--- src/rtl/scrambler_x58_param.sv ---
// scrambler_x58_param: self-synchronous 1 + x^39 + x^58 scrambler (MODE=0) / descrambler (MODE=1).
// Define SCRAMBLER_SEED_LOAD_EN to add a run-time seed load port pair.
module scrambler_x58_param #(
    parameter int          DATA_WIDTH = 64,
    parameter int          MODE       = 0,
    parameter logic [57:0] SEED       = 58'h3FF_FFFF_FFFF_FFFF
) (
    input  logic                  i_txc,
    input  logic                  i_reset_n,
    input  logic                  i_init_done,
    input  logic                  i_tx_pause,
    input  logic                  i_valid,
    input  logic [DATA_WIDTH-1:0] i_txd,
`ifdef SCRAMBLER_SEED_LOAD_EN
    input  logic                  i_seed_load,
    input  logic [57:0]           i_seed,
`endif
    output logic [DATA_WIDTH-1:0] o_txd,
    output logic                  o_valid
);
    generate
        if (!(DATA_WIDTH == 32 || DATA_WIDTH == 64) || MODE < 0 || MODE > 1) begin : g_bad_param
            $error("scrambler_x58_param: DATA_WIDTH must be 32 or 64 and MODE 0 or 1");
        end
    endgenerate
    logic [57:0]           s_q, s_d;
    logic [DATA_WIDTH-1:0] txd_q, y_d;
    logic                  valid_q, adv;
    assign adv = i_init_done & i_valid & ~i_tx_pause;
    // Bit 0 goes first, so each later bit sees the state already shifted by the earlier ones.
    always_comb begin
        s_d = s_q;
        y_d = '0;
        for (int i = 0; i < DATA_WIDTH; i++) begin
            y_d[i] = i_txd[i] ^ s_d[38] ^ s_d[57];
            s_d    = {s_d[56:0], (MODE == 0) ? y_d[i] : i_txd[i]};
        end
    end
    always_ff @(posedge i_txc or negedge i_reset_n) begin
        if (!i_reset_n) begin
            s_q     <= SEED;
            txd_q   <= '0;
            valid_q <= 1'b0;
        end
`ifdef SCRAMBLER_SEED_LOAD_EN
        else if (i_seed_load) begin
            s_q     <= i_seed;
            valid_q <= 1'b0;
        end
`endif
        else begin
            valid_q <= adv;
            if (adv) begin
                s_q   <= s_d;
                txd_q <= y_d;
            end
        end
    end
    assign o_txd   = txd_q;
    assign o_valid = valid_q;
endmodule

--- config.mk ---
export PLATFORM = ihp-sg13g2
export DESIGN_NAME = scrambler_x58_param
export DESIGN_NICKNAME = d
export VERILOG_FILES = /design/src/rtl/scrambler_x58_param.sv
export SDC_FILE = /design/constraint.sdc
export NUM_CORES = 1
export LEC_CHECK = 0
export ABC_AREA = 1
export BUFFER_PORTS_ARGS = -buffer_cell sg13g2_buf_2
export CAP_MARGIN = 10
export CORE_MARGIN = 24
export CORE_UTILIZATION = 55
export CTS_CLUSTER_DIAMETER = 40
export CTS_CLUSTER_SIZE = 7
export DETAILED_ROUTE_END_ITERATION = 10
export GPL_ROUTABILITY_DRIVEN = 1
export PLACE_DENSITY = 0.88
export SYNTH_ARGS = -nofsm -noshare
export SYNTH_HDL_FRONTEND = slang
export SYNTH_SLANG_ARGS = --single-unit
--- constraint.sdc ---
create_clock -name i_txc -period 1.19 [get_ports i_txc]
set_clock_uncertainty 0.15 [all_clocks]
set_input_delay 0.119 -clock i_txc [delete_from_list [all_inputs] [get_ports i_txc]]
set_output_delay 0.119 -clock i_txc [all_outputs]
set_load 0.02 [all_outputs]
==> results.toml, run 1 <==
[grt]
maximum_number_of_pins_on_one_net_before_global_route_repair = 17
antenna_found_initial = 0
overall_global_routing_usage_pct = 9.74
wire_length_of_the_first_global_routing_pass_um = 40000
via_count_of_the_first_global_routing_pass = 5535
grt-ovfl-total = 0

[final_layout]
post_route_cells_drive_above_1_share_pct = 23.7
antennaDiodeCount = 0
layout_common_cells = "buf_2, dfrbpq_1, inv_1"
mostFrequentLayoutCell = "buf_2"
fillCellCount = 737
utilization_pct = 78.1
layout-area-overhead-vs-synth_pct = 36.8
finish.cell_count_without_fillers = 935
num-nets-final = 1001

[synthesis]
netlist-cell-type-count = 17
synth_seq_area_share_pct = 55.0
post_syn_nets = 711
syn_avg_cell_area_sq_um = 17.1
syn_area_sq_um = 11000
synth_comb_area_leader = "simple AND/OR/NAND/NOR gates"
number_of_warnings_issued_by_yosys = 1
synth_seq_cells = 123
xor_xnor_portion_of_the_synthesized_cell_area_pct = 13.1
synth-compound-area-share_pct = 11.9
post_synth_and_or_nand_nor_area_fraction_pct = 13.8
gate_count_post_synth = 642
synth.mux.area_fraction_pct = 0.331

[pwr]
power.density_nw_per_um2 = 1390
ir_drop_v = 0.0153
cellLeakagePower_uw = 0.406
design_power_total_uw = 20800

[die]
die_height_um = 189
die_area_sq_um = 35800
initial_core_util_pct = 57.1
std_cell_rows = 36
n_tap_cell = 0
io_pins = 134
coreArea_sq_um = 19200
die_x_um = 189

[hold_path]
min_from = "i_txd[6]"
worst_hold_path_type = "in -> reg"

[setup_path]
setup_crit_end_kind = "flop"
cp_slowest_cell = "xnor2_1"
critical_path_class = "reg -> reg"
launch_point_of_the_worst_reg_to_reg_path = "s_q[47]"
arrival_time_at_the_worst_endpoint_ns = 1.27
data_required_time_of_the_critical_path_ns = 1.29
crit_path_cell_trace = "xnor2_1, xnor2_1, buf_1, buf_1, nor2_1, a21o_1"
critPathMaxStageDelay_ns = 0.21
worstSetupStartpoint = "s_q[47]"
startpoint_type = "flop"
worstPathMaxFanout = 3

[placed_design]
place.detailed.hpwl_um = 19000
port-buffer-count = 133
placed_cells = 819
gp_congestion = 0.562
post-place-ws_ns = -0.0514

[sta]
rsz0062_at_grt = "true"
highest_achievable_clock_rate_mhz = 853
finalWorstSetupSlack_ns = 0.0177
timing_hold_violations_final = 0
fin_crit_ns = 1.17
finalMaxSlewViolations = 0
fanout_violations = 1
relSlewSlack_pct = 90.1
final.period_utilization_pct = 98.5
slew_worst_pin_ns = 0.247
hold-worst-slack_ns = 0.0261
setup_violations = 0

[drt]
antenna_violating_nets_post_route = 0
post_drt_wl_per_cell_um = 28.2
detail_route.wirelength_um = 26300
firstDrtPassIters = 5
drt-vias-per-instance = 6.00
remaining_drcs = 0
vias = 5611
drt-initial-drc-count = 358

[clocking]
worstSkewPairLatency_ns = 0.36
clkSinkCount = 123
tritoncts = "built"
clock-root-buffer = "buf_8"
cts_buffers = 49
htree_num_levels = 5
cts-root-to-sink-buffers = 3
cts.reportedPaths.clkPinSlew_ns = 0.02

[status]
run_status = "finished, violations left"
failed_checks = "max-fanout violations"

[job]
maxCapViolations = 0
repair_timing:
action / in CTS / in global routing
hold buffers: 45 / 0
resized for setup: 0 / 9
endpoints found under the setup margin: 1 / 14
setup buffers: 3 / 14
pin swaps: 1 / 19
endpoints found under the hold margin: 83 / 0
logic make-up (layout without fill, tap and decap cells):
| group | after synthesis | after routing |
|---|---|---|
| xor+xnor | 99 | 99 |
| simple gates | 187 | 187 |
| buf+inv | 100 | 393 |
| compound gates | 131 | 131 |
| mux | 2 | 2 |
| flops | 123 | 123 |
synth_stat cells:
library cell	instances	area, sq um
dfrbpq_1	123	6030
inv_1	78	425
a21oi_1	64	581
nand3_1	63	572
xnor2_1	61	885
nand2_1	54	392
nor2_1	52	377
xor2_1	38	552
o21ai_1	34	308
a21o_1	33	419
buf_2	17	154
nor2b_1	17	154
buf_1	2	14.5
buf_4	2	29.0
mux2_1	2	36.3
buf_8	1	23.6
nand3b_1	1	12.7
metrics by stage:
stage / instance area [sq um] / TNS (ns)
6_report: 15000 / 0
4_1_cts: 14900 / 0
5_1_grt: 15000 / -0.314
3_5_place_dp: 12600 / -0.239
3_3_place_gp: 12600 / 0
2_1_floorplan: 11000 / 0
path summary, 6_finish.rpt:
path | depth (start not counted) | slack (ns) | endpoint
worst max-delay path | 6 | 0.02 | s_q[53]
worst min-delay path | 5 | 0.03 | o_txd[6]
worst max register to register | 6 | 0.02 | s_q[53]
worst min register to register | 2 | 0.14 | o_txd[9]
max in group asynchronous | 4 | 0.21 | o_txd[13]
min in group asynchronous | 2 | 0.29 | o_txd[41]
layer usage:
layer / routed length [um] / GRT usage, %
Metal5: 19 / 0
Metal2: 14300 / 26.2
Metal4: 1290 / 0.260
Metal3: 10700 / 13.9
final cells by class:
type / count / area (sq um) / area share, %
repair buffers: 261 / 2710 / 18.0
clock inverters: 5 / 27.2 / 0.181
clock buffers: 49 / 1500 / 10.0
inverters: 78 / 428 / 2.86
multi-input cells: 419 / 4300 / 28.7
flip-flops and latches: 123 / 6030 / 40.2
critical path, delay by kind of cell (launching register included):
kind	cells	cell delay, ns
compound gates	1	0.11
xor+xnor	2	0.35
buf+inv	2	0.22
flops	1	0.19
simple gates	1	0.05
state kept, by name, summed over array words and instances, names as in the netlist:
signal / count
s_q: 58
o_valid: 1
o_txd: 64
power breakdown:
part / internal [uW] / switching, uW / total, uW
clock network: 3990 / 1580 / 5570
registers: 8270 / 1010 / 9290
logic: 2580 / 3370 / 5950
total: 14800 / 5960 / 20800
No activity file was read; power rests on OpenSTA's default activity.
==> inputs of run 2 (changes only) <==
--- a/config.mk
+++ b/config.mk
@@ -9,12 +9,13 @@
 export BUFFER_PORTS_ARGS = -buffer_cell sg13g2_buf_2
 export CAP_MARGIN = 10
 export CORE_MARGIN = 24
-export CORE_UTILIZATION = 55
+export CORE_UTILIZATION = 56
+export CTS_BUF_LIST = sg13g2_buf_8
 export CTS_CLUSTER_DIAMETER = 40
 export CTS_CLUSTER_SIZE = 7
 export DETAILED_ROUTE_END_ITERATION = 10
 export GPL_ROUTABILITY_DRIVEN = 1
-export PLACE_DENSITY = 0.88
+export PLACE_DENSITY = 0.89
 export SYNTH_ARGS = -nofsm -noshare
 export SYNTH_HDL_FRONTEND = slang
 export SYNTH_SLANG_ARGS = --single-unit
==> run 2 against run 1 <==
  * Critical endpoint is now o_txd[40]
  * Utilization is 3.8 points lower
  * Final cell count is 3.7% lower
  * Clock power is 20% lower
  * Critical path type unchanged
  * Sequential cell count stayed put
  * The run still ends with max-fanout violations unresolved
==> results.toml, run 2 (synthesis gave the netlist of run 1 again) <==
[drt]
remaining_drcs = 0
firstDrtPassIters = 5
drt-initial-drc-count = 332
drt-vias-per-instance = 5.96
antenna_violating_nets_post_route = 0
post_drt_wl_per_cell_um = 27.7
detail_route.wirelength_um = 25000
vias = 5360

[clocking]
cts.reportedPaths.clkPinSlew_ns = 0.02
tritoncts = "built"
clock-root-buffer = "buf_8"
cts_buffers = 49
cts-root-to-sink-buffers = 3
worstSkewPairLatency_ns = 0.31
clkSinkCount = 123
htree_num_levels = 5

[die]
initial_core_util_pct = 57.7
n_tap_cell = 0
io_pins = 134
std_cell_rows = 36
die_height_um = 188
die_area_sq_um = 35300
coreArea_sq_um = 19000
die_x_um = 188

[pwr]
pwr-share-clk_pct = 22.9
share_seq_of_total_power_pct = 47.9
power.density_nw_per_um2 = 1380
p_int_uw = 13700
power_frac_comb_pct = 29.2
ir_drop_v = 0.0164
p_sw_share_pct = 29.4
power.net_switching_uw = 5710
cellLeakagePower_uw = 0.430

[grt]
antenna_found_initial = 0
maximum_number_of_pins_on_one_net_before_global_route_repair = 17
wire_length_of_the_first_global_routing_pass_um = 38400
via_count_of_the_first_global_routing_pass = 5477
grt-ovfl-total = 0
overall_global_routing_usage_pct = 9.38

[setup_path]
critical_path_class = "reg -> reg"
arrival_time_at_the_worst_endpoint_ns = 1.19
critPathMostFrequentCell = "xnor2_1"
setup_crit_end_kind = "flop"
cp_slowest_cell = "xnor2_1"
worstPathBufferInverterCount = 0
startpoint_type = "flop"
worstPathMaxFanout = 6
data_required_time_of_the_critical_path_ns = 1.22
critPathMaxStageDelay_ns = 0.25
crit_path_cell_trace = "xnor2_1, xnor2_1, a21oi_1, o21ai_1, nor2b_1"
cpLargestDelayFamily = "XOR/XNOR gates"

[placed_design]
post-place-ws_ns = -0.00735
gp_congestion = 0.535
placed_cells = 819
place.detailed.hpwl_um = 18600
port-buffer-count = 133

[final_layout]
number_of_flip_flops_under_the_largest_register_name = 64
multi_input_area_sq_um = 4300
num-nets-final = 966
finish.cell_count_without_fillers = 900
area.sequential_sq_um = 6040
fillCellCount = 766
layout_common_cells = "buf_2, dfrbpq_1, inv_1"
layout-area-overhead-vs-synth_pct = 28.9
mostFrequentLayoutCell = "buf_2"
antennaDiodeCount = 0
post_route_cells_drive_above_1_share_pct = 23.7

[status]
run_status = "finished, violations left"
failed_checks = "max-fanout violations"

[sta]
highest_achievable_clock_rate_mhz = 859
finalMaxSlewViolations = 0
fanout_violations = 1
tns_ns = 0
slew_worst_pin_ns = 0.259
fin_crit_ns = 1.16
relSlewSlack_pct = 89.7
finalWorstSetupSlack_ns = 0.0261
hold-worst-slack_ns = 0.00785
timing_hold_violations_final = 0
setup_violations = 0
final.period_utilization_pct = 97.8

[job]
maxCapViolations = 0

[hold_path]
worst_hold_path_type = "in -> reg"
run 2: cell count changes in the layout (fill, tap and decap cells not counted), moves of 4 or more:
cell,before,now
dfrbpq_2,4,8
buf_1,51,58
buf_2,156,143
buf_8,39,57
dlygate4sd3_1,45,15
dfrbpq_1,119,115
buf_16,16,0
run 2: path summary, 6_finish.rpt:
check                          start         to  slack (ns)  depth (start not counted)
setup / recovery             s_q[56]  o_txd[40]        0.03                          5
hold / removal             i_txd[55]  o_txd[55]       0.008                          4
setup reg to reg             s_q[56]  o_txd[40]        0.03                          5
hold reg to reg            o_txd[38]  o_txd[38]        0.14                          2
max in group asynchronous  i_reset_n    s_q[55]        0.50                          3
min in group asynchronous  i_reset_n    s_q[29]        0.03                          2
run 2: power groups by stage:
stage	Combinational, uW	Clock, uW	Sequential, uW
detailed placement	5390	0	9300
finish	5670	4460	9310
global placement	5150	0	9210
global route	6220	4670	9480
floorplan	3010	0	9600
CTS	5520	4470	9290
run 2: timing repair:
item,in CTS,in global routing
hold endpoints to repair,16,0
resized for setup,0,11
setup buffers,0,12
setup endpoints to repair,0,13
hold buffers,15,0
run 2: tightest hold or removal path, stage by stage:
cell	delay, ns
buf_2	0.06
xnor2_1	0.10
o21ai_1	0.08
o21ai_1	0.04
run 2: area by class of cell:
cell class	count	share of cell area (%)
sequential	123	42.8
multi-input combinational	419	30.4
timing repair buffer	226	15.4
clock buffer	49	8.18
inverter	78	3.02
clock inverter	5	0.193
run 2: metrics by stage:
step	utilization [%]	power [uW]	instance area [sq um]
after floorplan	-	12600	11000
after global placement	66.2	14400	12600
after detailed placement	66.2	14700	12600
after CTS	73.7	19300	14000
after global routing	74.3	20400	14100
final	74.3	19400	14100
run 2: per-layer routing:
layer | GRT usage [%] | vias up | wire [um]
Metal1 | - | 2686 | -
Metal2 | 25.7 | 2478 | 14100
Metal3 | 13.1 | 194 | 9810
Metal4 | 0.236 | 2 | 1050
Metal5 | 0 | - | 2
